**src/rtl/superscalar_fwd_hazard_unit_pkg.sv**
```systemverilog
// Shared types and select-code helpers for the superscalar forwarding/hazard unit.
package fwd_pkg;
  typedef enum logic {IDLE, STALL} state_e;

  localparam int SEL_RF = 0;

  // Select code for forwarding source (stage, lane); 0 is reserved for the register file.
  function automatic int sel_code(input int stage, input int lane, input int lanes);
    return 1 + stage * lanes + lane;
  endfunction
endpackage

```
**src/rtl/superscalar_fwd_hazard_unit_select.sv**
```systemverilog
// One operand's bypass-select priority encoder over all STAGES*LANES forwarding sources.
module fwd_select
  import fwd_pkg::*;
#(
  parameter int LANES  = 2,
  parameter int STAGES = 2,
  parameter int REG_W  = 5,
  parameter int SEL_W  = 3
) (
  input  logic [REG_W-1:0]                    idx,
  input  logic [STAGES*LANES-1:0][REG_W-1:0]  wr_reg,
  input  logic [STAGES*LANES-1:0]             reg_write,
  output logic [SEL_W-1:0]                    sel
);
  // Scan oldest-to-youngest so the last hit (lowest stage, highest lane) wins.
  always_comb begin
    sel = SEL_W'(SEL_RF);
    for (int s = STAGES - 1; s >= 0; s--)
      for (int l = 0; l < LANES; l++)
        if (reg_write[s*LANES+l] && wr_reg[s*LANES+l] == idx && idx != '0)
          sel = SEL_W'(sel_code(s, l, LANES));
  end
endmodule

```
**src/rtl/superscalar_fwd_hazard_unit.sv**
```systemverilog
// N-lane bypass-select generator with a multi-cycle load-use stall FSM.
// Optional counters stall_cycles/fwd_events under macro FWD_HAZARD_STATS_EN.
module superscalar_fwd_hazard_unit
  import fwd_pkg::*;
#(
  parameter int LANES    = 2,
  parameter int STAGES   = 2,
  parameter int REG_W    = 5,
  parameter int LOAD_LAT = 1
) (
  input  logic                                          clk,
  input  logic                                          rst_n,
  input  logic [LANES*REG_W-1:0]                        rsE,
  input  logic [LANES*REG_W-1:0]                        rtE,
  input  logic [STAGES*LANES*REG_W-1:0]                 wrRegS,
  input  logic [STAGES*LANES-1:0]                       regWriteS,
  input  logic [LANES*REG_W-1:0]                        rsD,
  input  logic [LANES*REG_W-1:0]                        rtD,
  input  logic [LANES*REG_W-1:0]                        wrRegE,
  input  logic [LANES-1:0]                              regWriteE,
  input  logic [LANES-1:0]                              memReadE,
  input  logic                                          flush_i,
  output logic [LANES*$clog2(LANES*STAGES+1)-1:0]       fwdA,
  output logic [LANES*$clog2(LANES*STAGES+1)-1:0]       fwdB,
  output logic                                          stallF,
  output logic                                          stallD,
  output logic                                          flushE,
  output logic                                          stall_busy
`ifdef FWD_HAZARD_STATS_EN
  ,
  output logic [31:0]                                   stall_cycles,
  output logic [31:0]                                   fwd_events
`endif
);
  localparam int SEL_W = $clog2(LANES * STAGES + 1);
  localparam int CNT_W = 3;

  logic [LANES-1:0][REG_W-1:0]        rs_e, rt_e, rs_d, rt_d, wr_e;
  logic [STAGES*LANES-1:0][REG_W-1:0] wr_s;
  logic [LANES-1:0][SEL_W-1:0]        sel_a, sel_b;

  assign rs_e = rsE;
  assign rt_e = rtE;
  assign rs_d = rsD;
  assign rt_d = rtD;
  assign wr_e = wrRegE;
  assign wr_s = wrRegS;
  assign fwdA = sel_a;
  assign fwdB = sel_b;

  for (genvar l = 0; l < LANES; l++) begin : g_lane
    fwd_select #(.LANES(LANES), .STAGES(STAGES), .REG_W(REG_W), .SEL_W(SEL_W)) u_a (
      .idx(rs_e[l]), .wr_reg(wr_s), .reg_write(regWriteS), .sel(sel_a[l])
    );
    fwd_select #(.LANES(LANES), .STAGES(STAGES), .REG_W(REG_W), .SEL_W(SEL_W)) u_b (
      .idx(rt_e[l]), .wr_reg(wr_s), .reg_write(regWriteS), .sel(sel_b[l])
    );
  end

  logic hit;
  always_comb begin
    hit = 1'b0;
    for (int i = 0; i < LANES; i++)
      for (int j = 0; j < LANES; j++)
        if (regWriteE[i] && memReadE[i] && wr_e[i] != '0 &&
            (wr_e[i] == rs_d[j] || wr_e[i] == rt_d[j]))
          hit = 1'b1;
  end

  state_e           state;
  logic [CNT_W-1:0] cnt;
  logic             stall_req;

  // While STALL the hit input is ignored; flush overrides stalls but always flushes EX.
  assign stall_req  = (state == STALL) || hit;
  assign stallF     = stall_req && !flush_i;
  assign stallD     = stall_req && !flush_i;
  assign flushE     = stall_req || flush_i;
  assign stall_busy = (state == STALL);

  always_ff @(posedge clk or negedge rst_n) begin
    if (!rst_n) begin
      state <= IDLE;
      cnt   <= '0;
    end else if (flush_i) begin
      state <= IDLE;
      cnt   <= '0;
    end else begin
      case (state)
        IDLE: if (hit && LOAD_LAT > 1) begin
          state <= STALL;
          cnt   <= CNT_W'(LOAD_LAT - 1);
        end
        STALL: if (cnt == CNT_W'(1)) begin
          state <= IDLE;
          cnt   <= '0;
        end else begin
          cnt <= cnt - CNT_W'(1);
        end
        default: begin
          state <= IDLE;
          cnt   <= '0;
        end
      endcase
    end
  end

`ifdef FWD_HAZARD_STATS_EN
  logic [3:0]  n_fwd;
  logic [32:0] fwd_sum;
  always_comb begin
    n_fwd = '0;
    for (int l = 0; l < LANES; l++)
      n_fwd = n_fwd + 4'(sel_a[l] != '0) + 4'(sel_b[l] != '0);
  end
  assign fwd_sum = {1'b0, fwd_events} + 33'(n_fwd);

  always_ff @(posedge clk or negedge rst_n) begin
    if (!rst_n) begin
      stall_cycles <= '0;
      fwd_events   <= '0;
    end else begin
      if (stallD && stall_cycles != '1) stall_cycles <= stall_cycles + 32'd1;
      fwd_events <= fwd_sum[32] ? '1 : fwd_sum[31:0];
    end
  end
`endif
endmodule

```
**config.mk**
```make
export PLATFORM = ihp-sg13g2
export DESIGN_NAME = superscalar_fwd_hazard_unit
export DESIGN_NICKNAME = d
export VERILOG_FILES = /design/src/rtl/superscalar_fwd_hazard_unit_pkg.sv /design/src/rtl/superscalar_fwd_hazard_unit_select.sv /design/src/rtl/superscalar_fwd_hazard_unit.sv
export SDC_FILE = /design/constraint.sdc
export NUM_CORES = 1
export LEC_CHECK = 0
export ABC_AREA = 1
export BUFFER_PORTS_ARGS = -buffer_cell sg13g2_buf_1
export CAP_MARGIN = 20
export CORE_MARGIN = 25
export CORE_UTILIZATION = 54
export CTS_CLUSTER_DIAMETER = 100
export DETAILED_ROUTE_END_ITERATION = 6
export PLACE_DENSITY_LB_ADDON = 0.12
export SYNTH_ARGS = -nofsm -noshare
export SYNTH_HDL_FRONTEND = slang
export SYNTH_SLANG_ARGS = --single-unit
```
**constraint.sdc**
```tcl
create_clock -name clk -period 1.17 [get_ports clk]
set_clock_uncertainty 0.1 [all_clocks]
set_input_delay 0.1755 -clock clk [delete_from_list [all_inputs] [get_ports clk]]
set_output_delay 0.1755 -clock clk [all_outputs]
set_load 0.005 [all_outputs]
```
Yosys cells after proc, flatten, opt, wreduce, memory -nomap -nowiden. Cells that the tools add are included.

Add/sub/neg operators: 1. Equality and inequality tests: 25. Muxes and demuxes: 26. Reductions and logical operators: 55.

Operator list (number): $eq A5 B5 Y1 (24); $mux W3 (15); $logic_and A1 B1 Y1 (41); $reduce_bool A5 Y1 (6); $mux W2 (4); $mux W1 (7); $logic_or A1 B1 Y1 (6); $eq A3 B1 Y1 const B (1); $sub A3 B1 Y3 const B (1); $reduce_bool A2 Y1 (1); $logic_not A1 Y1 (1).

Bits in registers: 4. Bits of input ports: 81. Output and inout port bits: 16. Word-level logic and storage cells: 109.

Longest topological paths before layout. Gate-level depths: netlist (run 1).

Depth in word-level cells: 9. Mapped depth: 12. Mapped depth without buffers: 11.

Modules after synthesis. A second synthesis (run 1) with hierarchy kept.

Cell total of the unflattened synthesis: 465. Area total of the unflattened synthesis: 4331.0 µm².

Modules (own cells, without submodules): fwd_select (times used 4, cells each 85, area an instance 729.4 µm²); superscalar_fwd_hazard_unit (times used 1, cells each 125, area an instance 1413.4 µm²).

Worst setup path after synthesis (run 1). OpenSTA, ideal clock, no wires.

Path kind: input-to-output. From: in wrRegE[2]. To: out stallF. Arrival time: 817 ps. Required time: 895 ps. Slack: 77 ps. Cell stages on the path: 10. Buffers on the path: 2. Cells stage by stage: buf_8 -> xor2_1 -> nor2_1 -> nor2b_1 -> nor2_1 -> nand2_1 -> nand2_1 -> nor2b_2 -> nor2b_2 -> buf_1.

Word-level cells in the longest chain between the ends: 9.

Ends and longest elaborated chain: start, declared (RTL line superscalar_fwd_hazard_unit.sv:19) `input logic [LANES*REG_W-1:0] wrRegE,`; $eq A5 B5 Y1 or $reduce_bool A5 Y1 (tied branches) (RTL line superscalar_fwd_hazard_unit.sv:66, superscalar_fwd_hazard_unit.sv:65); $logic_or A1 B1 Y1 or $logic_and A1 B1 Y1 (tied branches) (RTL line superscalar_fwd_hazard_unit.sv:66, superscalar_fwd_hazard_unit.sv:65); $logic_and A1 B1 Y1 (RTL line superscalar_fwd_hazard_unit.sv:65) `if (regWriteE[i] && memReadE[i] && wr_e[i] != '0 &&`; $mux W1 (RTL line superscalar_fwd_hazard_unit.sv:65); $mux W1 (*) (3 in series) (RTL line superscalar_fwd_hazard_unit.sv:65); $logic_or A1 B1 Y1 (*) (RTL line superscalar_fwd_hazard_unit.sv:75) `assign stall_req = (state == STALL) || hit;`; $logic_and A1 B1 Y1 (*); end, declared (RTL line superscalar_fwd_hazard_unit.sv:25) `output logic stallF,`.

Mark *: on every way between the ends. The rest lies on a longest branch, timed or not.

Final worst setup path (run 1).
From: in wrRegS[3]. To: out fwdA[1].

Word-level cells in the longest chain between the ends: 5.

Ends and longest elaborated chain: start, declared (RTL line superscalar_fwd_hazard_unit.sv:15) `input logic [STAGES*LANES*REG_W-1:0] wrRegS,`; $eq A5 B5 Y1 (RTL line superscalar_fwd_hazard_unit_select.sv:20) `if (reg_write[s*LANES+l] && wr_reg[s*LANES+l] == idx && idx != '0)`; $logic_and A1 B1 Y1 (2 in series) (RTL line superscalar_fwd_hazard_unit_select.sv:20); $mux W3 (2 in series) (RTL line superscalar_fwd_hazard_unit_select.sv:20); end, declared (RTL line superscalar_fwd_hazard_unit.sv:23) `output logic [LANES*$clog2(LANES*STAGES+1)-1:0] fwdA,`.

No other way between the ends.

==> results of run 1 <==
-- synth_stat cells --
master / count / area share (%)
xnor2_1: 52 / 18
buf_8: 19 / 11
buf_1: 1 / 0.17
o21ai_1: 25 / 5.4
nor3_1: 7 / 1.5
nor3_2: 2 / 0.78
nand2b_1: 6 / 1.3
nor4_2: 8 / 4.2
nand2_1: 75 / 13
xor2_1: 12 / 4.2
nand2_2: 5 / 1.3
nor2b_1: 8 / 1.7
dfrbpq_1: 4 / 4.7
inv_1: 22 / 2.9
nand3_1: 22 / 4.8
buf_2: 1 / 0.22
nor2b_2: 2 / 0.61
a221oi_1: 1 / 0.35
nor4_1: 1 / 0.26
a21oi_2: 1 / 0.35
nor2_2: 2 / 0.52
and3_1: 1 / 0.30
a22oi_1: 6 / 1.6
nand4_1: 18 / 4.7
buf_4: 4 / 1.4
a21oi_1: 17 / 3.7
inv_2: 12 / 2.1
inv_4: 10 / 2.6
nor2_1: 37 / 6.4
-- metal layers --
metal | track usage, % | share of wire [%] | vias to the layer above | wire length (um)
Metal5 | 0 | 1.1 | - | 206
Metal3 | 14.5 | 38 | 442 | 7360
Metal1 | - | - | 1590 | -
Metal4 | 2.22 | 16 | 38 | 3030
Metal2 | 27.7 | 45 | 1770 | 8690
-- worst max-delay path, delay by kind of cell --
family	cells	cell delay [ns]
buffers and inverters	3	0.20
AND/OR/NAND/NOR	6	0.79
-- logic make-up after synthesis --
family                 synth area share (%)
buffers and inverters                  20.1
AND/OR/NAND/NOR                        41.5
XOR/XNOR                               22.3
flip-flops                             4.70
AO/OA/AOI/OAI                          11.4
-- area by class of cell --
| cell class | instances | area, um2 | area share, % |
|---|---|---|---|
| multi-input combinational | 308 | 3330 | 48.9 |
| timing repair buffer | 200 | 2820 | 41.4 |
| inverter | 44 | 425 | 6.23 |
| sequential | 4 | 196 | 2.88 |
| clock buffer | 3 | 43.5 | 0.639 |
-- how the worst max path moves through the flow --
| stage | endpoint | slack, ns |
|---|---|---|
| floorplan | stallF | 0.08 |
| global placement | stallD | -0.13 |
| detailed placement | stallF | -0.16 |
| CTS | fwdB[4] | -0.05 |
| global route | fwdA[1] | -0.31 |
| finish | fwdA[1] | -0.28 |
-- power breakdown --
part | switching, mW | internal, mW
combinational | 0.444 | 0.485
sequential | 0.0000000000000000410 | 0.185
clock | 0.0332 | 0.0929
total | 0.477 | 0.763
-- stage by stage --
| stage | std cells | hold WS [ns] | setup slack, ns | utilization [%] |
|---|---|---|---|---|
| floorplan | 381 | 0.134 | 0.0771 | - |
| global route | 559 | 0.0699 | -0.306 | 93.8 |
| finish | 559 | 0.0592 | -0.279 | 93.8 |
| global placement | 528 | 0.198 | -0.130 | 68.3 |
| CTS | 546 | 0.0581 | -0.0487 | 85.4 |
| detailed placement | 528 | 0.210 | -0.157 | 68.3 |
-- registers in the layout, indices dropped and copies added, names as in the netlist --
name	flops
stall_busy	1
cnt	3
-- repair_timing --
action / 4_1_cts / 5_1_grt
setup buffers: 15 / 13
hold buffers: 0 / 0
resized for setup: 188 / 86
pin swaps: 71 / 56
gates cloned: 0 / 0
setup endpoints to repair: 15 / 15
==> metrics.md, run 1 <==
| Metric | Value |
|---|---|
| CTS tree | built |
| Clock latency on the worst-skew pair | 0.15 ns |
| Reg2reg path depth | 3 |
| Post-route antenna net violation count | 0 |
| Clk pin slew, worst setup/hold paths | 0.03 ns |
| CP Max Fanout | 5 |
| Status | complete, but fails checks |
| Port bufs | 96 |
| Worst path cell trace | buf_8 > inv_4 > nand2_1 > nand4_1 > nor2_1 > nand4_1 > nand3_1 > nand2b_1 > buf_2 |
| Setup crit start | wrRegS[3] |
| Least-Margin Pin Slew | 0.280 ns |
| Crit. End Element | primary output |
| PnR worst setup slack | -0.279 ns |
| Synth Cell Area | 0.00417 mm2 |
| H-tree lvl count | 1 |
| Nets@finish | 642 |
| Syn_area_per_cell | 10.9 um2 |
| Share of cells above drive strength 1 | 39.7% |
| Distinct cells, synth | 29 |
| Root buf cell | buf_4 |
| Max Cap Viol | 0 |
| CTS sink count | 4 |
| Yosys warning count | 1 |
| Vias in the first global route | 3307 |
| Remaining Overflow, GRT | 0 |
| Filler cell count | 166 |
| Hold Violations, Final | 0 |
| Commonest non-fill, non-tap cell in the layout | buf_1 |
| Ports | 97 |
| Worst path slowest cell | nand4_1 |
| Final setup vio count | 15 |
| GRT Overall Usage | 10.6% |
| Via count | 3840 |
| Pwr dens | 182 mW/mm2 |
| Final WL | 19.3 mm |
| Clock period minus worst slack | 1.45 ns |
| Drt wl/cell | 34.5 um |
| CTS Buf Count | 3 |
| Global-route wire length before repair | 23.6 mm |
| Max-slew violations | 0 |
| Die area | 0.0190 mm2 |
| Die Y | 138 um |
| End of the worst hold path | cnt[2]$_DFFE_PN0P_ |
| Setup slack, reg-to-reg | 0.41 ns |
| WP data arrival | 1.17 ns |
| Min-Delay Path Depth | 2 |
| DR iter-0 viols | 476 |
| #FFs+latches synth | 4 |
| Via density | 6.87 |
| Layout overhead on the synthesized area | 63.4% |
| Post-Syn Nets | 462 |
| # diodes | 0 |
| Hold Path Class | in -> reg |
| Setup Crit Path Kind | in -> out |
| Maximum number of pins on one net before global-route repair | 8 |
| Drt drc | 0 |
| Rows | 22 |
| CTS Buffer Depth | 2 |
| Origin of the critical flop-to-flop path | cnt[0]$_DFFE_PN0P_ |
| Most frequent CP cell | nand4_1 |
| Hold Crit Start | flush_i |
| RSZ-0062 raised after global routing | true |
| Period utilization | 124% |
| Initial antenna violation count | 0 |
| Reg2reg end | cnt[2]$_DFFE_PN0P_ |
| Core Box Area | 0.00726 mm2 |
| Crit path launch type | input pin |
| Pre-Repair DR Iteration Count | 5 |
| Most frequent cells in the layout | buf_1, buf_2, nand2_1, xnor2_1, buf_8 |
| CP required | 0.89 ns |
| Slew HR | 88.8% |
| Final HPWL DP | 10.8 mm |
| Post-route setup TNS | -2.72 ns |
| Leakage power | 126 nW |
| Die X-Extent | 138 um |
| Sequential cell area fraction in the yosys report | 4.70% |
| FMAX | 0.690 GHz |
| RePlAce Congestion | 0.563 |
| # Taps | 0 |
| Design area | 0.00681 mm2 |
| Cells after synthesis | 381 |
| Crit path largest cell delay | 0.24 ns |
| Failing checks | setup timing |
| Initial Utilization | 57.4% |
| Peak supply drop | 0.00510 V |
| Total Power | 1.24 mW |
| Dpl cell area | 0.00496 mm2 |
| Pins over their fanout limit | 0 |
(Power assumes the default switching activity.)
==> run 2, diff against run 1 <==
--- a/config.mk
+++ b/config.mk
@@ -5,14 +5,14 @@
 export SDC_FILE = /design/constraint.sdc
 export NUM_CORES = 1
 export LEC_CHECK = 0
-export ABC_AREA = 1
 export BUFFER_PORTS_ARGS = -buffer_cell sg13g2_buf_1
 export CAP_MARGIN = 20
 export CORE_MARGIN = 25
-export CORE_UTILIZATION = 54
+export CORE_UTILIZATION = 50
 export CTS_CLUSTER_DIAMETER = 100
 export DETAILED_ROUTE_END_ITERATION = 6
 export PLACE_DENSITY_LB_ADDON = 0.12
+export SKIP_CTS_REPAIR_TIMING = 1
 export SYNTH_ARGS = -nofsm -noshare
 export SYNTH_HDL_FRONTEND = slang
 export SYNTH_SLANG_ARGS = --single-unit
==> run 2 against run 1 <==
Effect of this change: the run still ends with setup timing unresolved; via count shrank 31%; area after synthesis shrank 26%; combinational power shrank 18%; wire length shrank 23%; setup slack gained 0.033 ns; non-clock buffer count shrank 57; flip-flop and latch count is the same; final cell count shrank 32%; die area shrank 13%; clock power grew 5%.
==> metrics.md, run 2 <==
| Metric | Value |
|---|---|
| Status | complete, but fails checks |
| Failing checks | setup timing |
| Pre-CTS WS | -0.174 ns |
| Crit. End Element | primary output |
| CTS sink count | 4 |
| P_sw | 0.369 mW |
| Combinational share of power | 70.6% |
| Final setup vio count | 15 |
| DR iter-0 viols | 359 |
| Hold WS | 0.140 ns |
| Crit path launch type | input pin |
| Die Y | 128 um |
| Setup Crit Path Kind | in -> out |
| Dpl cell area | 0.00404 mm2 |
| Pins over their fanout limit | 0 |
| Ports | 97 |
| Top cell type's share of synthesized area | 43.9% |
| Post-route setup TNS | -2.41 ns |
| Sequential cell area fraction in the yosys report | 6.38% |
| Synth area leader | xor2_1 |
| Least-Margin Pin Slew | 0.231 ns |
| Drt wl/cell | 39.3 um |
| Syn_area_per_cell | 13.1 um2 |
| Reg2reg path depth | 4 |
| Maximum number of pins on one net before global-route repair | 7 |
| Non-Filler Instances | 380 |
| Placed cells | 366 |
| Pwr dens | 191 mW/mm2 |
| Synth area leaders | xor2_1, xnor2_1, dfrbpq_1, nor4_1, nand4_1 |
| Clk pin slew, worst setup/hold paths | 0.03 ns |
| Port bufs | 96 |
| CTS tree | built |
| Drt drc | 0 |
| Hold Violations, Final | 0 |
| Clock share of power | 12.2% |
| RSZ-0062 raised after global routing | true |
| Max Cap Viol | 0 |
| Hold Path Class | in -> reg |
| Die X-Extent | 128 um |
| # diodes | 0 |
| Distinct cells, synth | 21 |
| #FFs+latches synth | 4 |
| Slew HR | 90.8% |
| Yosys warning count | 1 |
| Crit path max-delay family | buffers and inverters |
| Total Power | 1.08 mW |
| Peak supply drop | 0.00389 V |
| Initial Utilization | 52.3% |
| Core Box Area | 0.00588 mm2 |
| Initial antenna violation count | 0 |
| H-tree lvl count | 1 |
| Vias in the first global route | 2222 |
| Nets@finish | 463 |
| Crit path largest cell delay | 0.21 ns |
| CP Max Fanout | 3 |
| Main flop type after synthesis | dfrbpq_1 |
| Worst path cell trace | buf_1 > buf_1 > xnor2_1 > nand4_1 > buf_2 > a21oi_1 > buf_2 |
| Remaining Overflow, GRT | 0 |
| Leakage power | 99.5 nW |
| PnR worst setup slack | -0.246 ns |
| Origin of the critical flop-to-flop path | stall_busy$_DFF_PN0_ |
| Global-route wire length before repair | 14.4 mm |
| Setup slack, reg-to-reg | 0.18 ns |
| End of the worst hold path | cnt[0]$_DFFE_PN0P_ |
| # Taps | 0 |
| Max reg flops | 3 |
| Period utilization | 121% |
| Cell Int Power | 0.708 mW |
| Clock period minus worst slack | 1.42 ns |
| Die area | 0.0165 mm2 |
| Design area | 0.00563 mm2 |
| Clock latency on the worst-skew pair | 0.15 ns |
| Min-Delay Path Depth | 2 |
| CTS Buffer Depth | 2 |
| Most frequent cells after synthesis | xor2_1, xnor2_1, nor4_1 |
| Seq pwr share | 17.2% |
| WP data arrival | 1.14 ns |
| Max-slew violations | 0 |
| Most common cell in the netlist | xor2_1 |
| Commonest non-fill, non-tap cell in the layout | xor2_1 |
| Final core utilization | 95.8% |
| Via density | 7.00 |
| Pre-Repair DR Iteration Count | 5 |
| Post-route antenna net violation count | 0 |
| FMAX | 0.706 GHz |
| Hold Crit Start | flush_i |
| GRT Overall Usage | 7.90% |
| Share of cells above drive strength 1 | 31.3% |
| Synth Cell Area | 0.00307 mm2 |
| Most frequent cells in the layout | xor2_1, buf_1, xnor2_1, buf_2, buf_8 |
| Rows | 20 |
| Layout overhead on the synthesized area | 83.3% |
| Via count | 2660 |
| Sw Ratio | 34.3% |
| RePlAce Congestion | 0.569 |
| Worst path slowest cell | nand4_1 |
| CTS Buf Count | 3 |
| Root buf cell | buf_4 |
| Post-Syn Nets | 316 |
| Biggest register | cnt |
| Reg2reg end | cnt[2]$_DFFE_PN0P_ |
| Final WL | 14.9 mm |
| CP required | 0.89 ns |
| CP Buf/Inv Count | 4 |
| Filler cell count | 95 |
| Cells after synthesis | 235 |
| Final HPWL DP | 8.46 mm |
run 2: cell types whose count changed after synthesis, sizes merged, moves of 22 or more:
cell   delta
buf      -24
inv      -38
nand2    -79
nor2     -27
o21ai    -24
xnor2    -22
xor2     +81
run 2: cells by family after synthesis:
group	Yosys count	share of synthesized area (%)
AO/OA/AOI/OAI	14	4.60
XOR/XNOR	123	58.1
buffers and inverters	7	1.30
flip-flops	4	6.38
AND/OR/NAND/NOR	87	29.6
run 2: area by class of cell:
cell class,instances,area [um2],area share (%)
flip-flops and latches,4,196,3.48
multi-input cells,224,3060,54.4
clock buffers,3,43.5,0.773
repair buffers,143,2290,40.7
inverters,6,39.9,0.709
run 2: layer usage:
metal	share of wire (%)	vias up	global-route usage [%]	routed length, um
Metal2	49	1276	19.4	7280
Metal5	0.013	-	0	2
Metal4	13	2	0	1990
Metal1	-	1130	-	-
Metal3	38	252	12.9	5650
run 2: worst register-to-register path, delay by kind of cell, from the launching register on:
kind             cells  stage delay [ns]
XOR/XNOR             1             0.13
flip-flops           1             0.24
AND/OR/NAND/NOR      3             0.40
run 2: power groups by stage:
stage          registers [mW]  logic [mW]  clock network, mW
2_1_floorplan           0.187       0.238                  0
3_3_place_gp            0.187       0.458                  0
3_5_place_dp            0.187       0.468                  0
4_1_cts                 0.185       0.470              0.130
5_1_grt                 0.185       0.796              0.140
6_report                0.185       0.761              0.132
run 2: how the worst max path moves through the flow:
stage | from | to | slack (ns) | cells past startpoint
after floorplan | wrRegS[3] | fwdA[0] | 0.16 | 5
after global placement | rsE[9] | fwdA[3] | -0.16 | 7
after detailed placement | rtE[7] | fwdB[3] | -0.17 | 7
after CTS | rtE[7] | fwdB[3] | -0.18 | 7
after global routing | rtE[4] | fwdB[1] | -0.32 | 7
final | wrRegS[1] | fwdA[0] | -0.25 | 7
==> run 3, diff against run 2 <==
--- a/config.mk
+++ b/config.mk
@@ -7,8 +7,10 @@
 export LEC_CHECK = 0
 export BUFFER_PORTS_ARGS = -buffer_cell sg13g2_buf_1
 export CAP_MARGIN = 20
+export CELL_PAD_IN_SITES_DETAIL_PLACEMENT = 0
+export CELL_PAD_IN_SITES_GLOBAL_PLACEMENT = 1
 export CORE_MARGIN = 25
-export CORE_UTILIZATION = 50
+export CORE_UTILIZATION = 36
 export CTS_CLUSTER_DIAMETER = 100
 export DETAILED_ROUTE_END_ITERATION = 6
 export PLACE_DENSITY_LB_ADDON = 0.12
==> run 3 against run 2 <==
Effect of this change: the flow still finishes with violations (setup timing); first-iteration DRC count decreased by 38%; clock power is essentially flat; critical path depth did not move; flip-flop and latch count unchanged; power shrank 3.8%; sequential power is essentially flat; final area is 0.71% higher; maximum frequency up 8.6%; worst hold slack lost 0.033 ns; wire length fell by 21%; global-route usage down 0.83 points; critical endpoint is now fwdB[0]; largest cell class unchanged.
==> metrics.md, run 3 (synthesis results as in run 2) <==
| Metric | Value |
|---|---|
| CTS tree | built |
| Filler cell count | 407 |
| Total Power | 1.04 mW |
| Final setup vio count | 15 |
| Combinational share of power | 69.6% |
| Worst path cell trace | buf_8 > xnor2_1 > nand4_1 > nor4_2 > nand3_1 > a21oi_1 > buf_2 |
| DR iter-0 viols | 224 |
| Clk pin slew, worst setup/hold paths | 0.03 ns |
| Maximum number of pins on one net before global-route repair | 7 |
| P_sw | 0.332 mW |
| Peak supply drop | 0.00521 V |
| Seq pwr share | 17.9% |
| # Taps | 0 |
| Least-Margin Pin Slew | 0.195 ns |
| Setup slack, reg-to-reg | 0.34 ns |
| Sw Ratio | 32.0% |
| Max Cap Viol | 0 |
| Crit. End Element | primary output |
| Setup Crit Path Kind | in -> out |
| Remaining Overflow, GRT | 0 |
| Root buf cell | buf_4 |
| Commonest non-fill, non-tap cell in the layout | xor2_1 |
| Reg2reg end | cnt[2]$_DFFE_PN0P_ |
| Core Box Area | 0.00832 mm2 |
| Die X-Extent | 142 um |
| Post-route antenna net violation count | 0 |
| Register area | 196 um2 |
| Status | complete, but fails checks |
| PnR worst setup slack | -0.134 ns |
| Via count | 2167 |
| Worst path slowest cell | nand4_1 |
| Share of cells above drive strength 1 | 32.5% |
| Clock period minus worst slack | 1.30 ns |
| Pre-Repair DR Iteration Count | 4 |
| Placed cells | 383 |
| CP Max Fanout | 4 |
| Design area | 0.00567 mm2 |
| RSZ-0062 raised after global routing | true |
| Max-slew violations | 0 |
| WP data arrival | 1.03 ns |
| Die area | 0.0203 mm2 |
| Via density | 5.50 |
| Clock latency on the worst-skew pair | 0.15 ns |
| Crit path max-delay family | simple AND/OR/NAND/NOR gates |
| Setup crit start | wrRegS[11] |
| GRT Overall Usage | 7.07% |
| Wl on Metal2 | 6.87 mm |
| Non-Filler Instances | 394 |
| Hold Violations, Final | 0 |
| CP Buf/Inv Count | 2 |
| Biggest register | cnt |
| Multi-input logic area | 0.00309 mm2 |
| Hold Path Class | in -> reg |
| Ports | 97 |
| Crit path to | fwdB[0] |
| Initial Utilization | 37.0% |
| Pwr dens | 183 mW/mm2 |
| Drt drc | 0 |
| Final WL | 11.8 mm |
| Nets@finish | 477 |
| RePlAce Congestion | 0.526 |
| CP required | 0.89 ns |
| Clock share of power | 12.5% |
| Die Y | 142 um |
| Metal3 routed wirelength | 4.73 mm |
| Hold Crit Start | flush_i |
| Period utilization | 111% |
| Reg2reg path depth | 4 |
| Most frequent cells in the layout | xor2_1, buf_1, buf_2, buf_8, xnor2_1 |
| CTS Buffer Depth | 2 |
| CTS Buf Count | 3 |
| Max reg flops | 3 |
| Crit path depth | 7 |
| Metal4 Wirelength | 199 um |
| Slew HR | 92.2% |
| Port bufs | 96 |
| Layout overhead on the synthesized area | 84.6% |
| Failing checks | setup timing |
| Global-route wire length before repair | 15.5 mm |
| CTS sink count | 4 |
| Vias in the first global route | 2234 |
| Dpl cell area | 0.00419 mm2 |
| H-tree lvl count | 1 |
| Drt wl/cell | 30.0 um |
| Crit path launch type | input pin |
| FMAX | 0.767 GHz |
| Final core utilization | 68.2% |
| Initial antenna violation count | 0 |
| Rows | 24 |
| Origin of the critical flop-to-flop path | stall_busy$_DFF_PN0_ |
| Cell Int Power | 0.704 mW |
| Final HPWL DP | 9.03 mm |
| Crit path largest cell delay | 0.17 ns |
| Leakage power | 223 nW |
| # diodes | 0 |
| Pins over their fanout limit | 0 |
## run 3: cell types whose count changed in the layout (fill, tap and decap cells not counted), moves of 2 or more
cell,change
nor3_1,-2
buf_16,-6
buf_2,+6
nor4_2,+2
nor4_1,-2
nor3_2,+2
buf_8,+8
buf_1,+6
## run 3: metal layers
metal | GRT usage [%] | part of all wire (%)
Metal5 | 0 | 0
Metal4 | 0 | 1.7
Metal3 | 11.1 | 40
Metal2 | 17.9 | 58
## run 3: worst min path at each step
stage	slack, ns	cells past startpoint	to
2_1_floorplan	0.13	1	cnt[0]$_DFFE_PN0P_
3_3_place_gp	0.20	1	stall_busy$_DFF_PN0_
3_5_place_dp	0.19	1	stall_busy$_DFF_PN0_
4_1_cts	0.11	2	cnt[1]$_DFFE_PN0P_
5_1_grt	0.13	2	cnt[1]$_DFFE_PN0P_
6_report	0.11	2	cnt[1]$_DFFE_PN0P_
## run 3: per-stage QoR
stage               TNS (ns)  setup slack (ns)  hold slack [ns]
global route           -2.33            -0.223            0.128
floorplan                  0             0.157            0.131
global placement       -2.47            -0.191            0.197
detailed placement     -2.50            -0.198            0.186
finish                 -1.28            -0.134            0.106
CTS                    -2.61            -0.208            0.109
## run 3: final cells by class
class | instances | area share (%)
multi-input combinational | 224 | 54.5
timing repair buffer | 157 | 40.6
sequential | 4 | 3.45
clock buffer | 3 | 0.768
inverter | 6 | 0.672
## run 3: power groups by stage
stage	Sequential, mW	Combinational (mW)	Clock, mW
5_1_grt	0.185	0.769	0.145
3_5_place_dp	0.187	0.489	0
3_3_place_gp	0.187	0.486	0
2_1_floorplan	0.187	0.238	0
6_report	0.185	0.721	0.129
4_1_cts	0.185	0.492	0.130
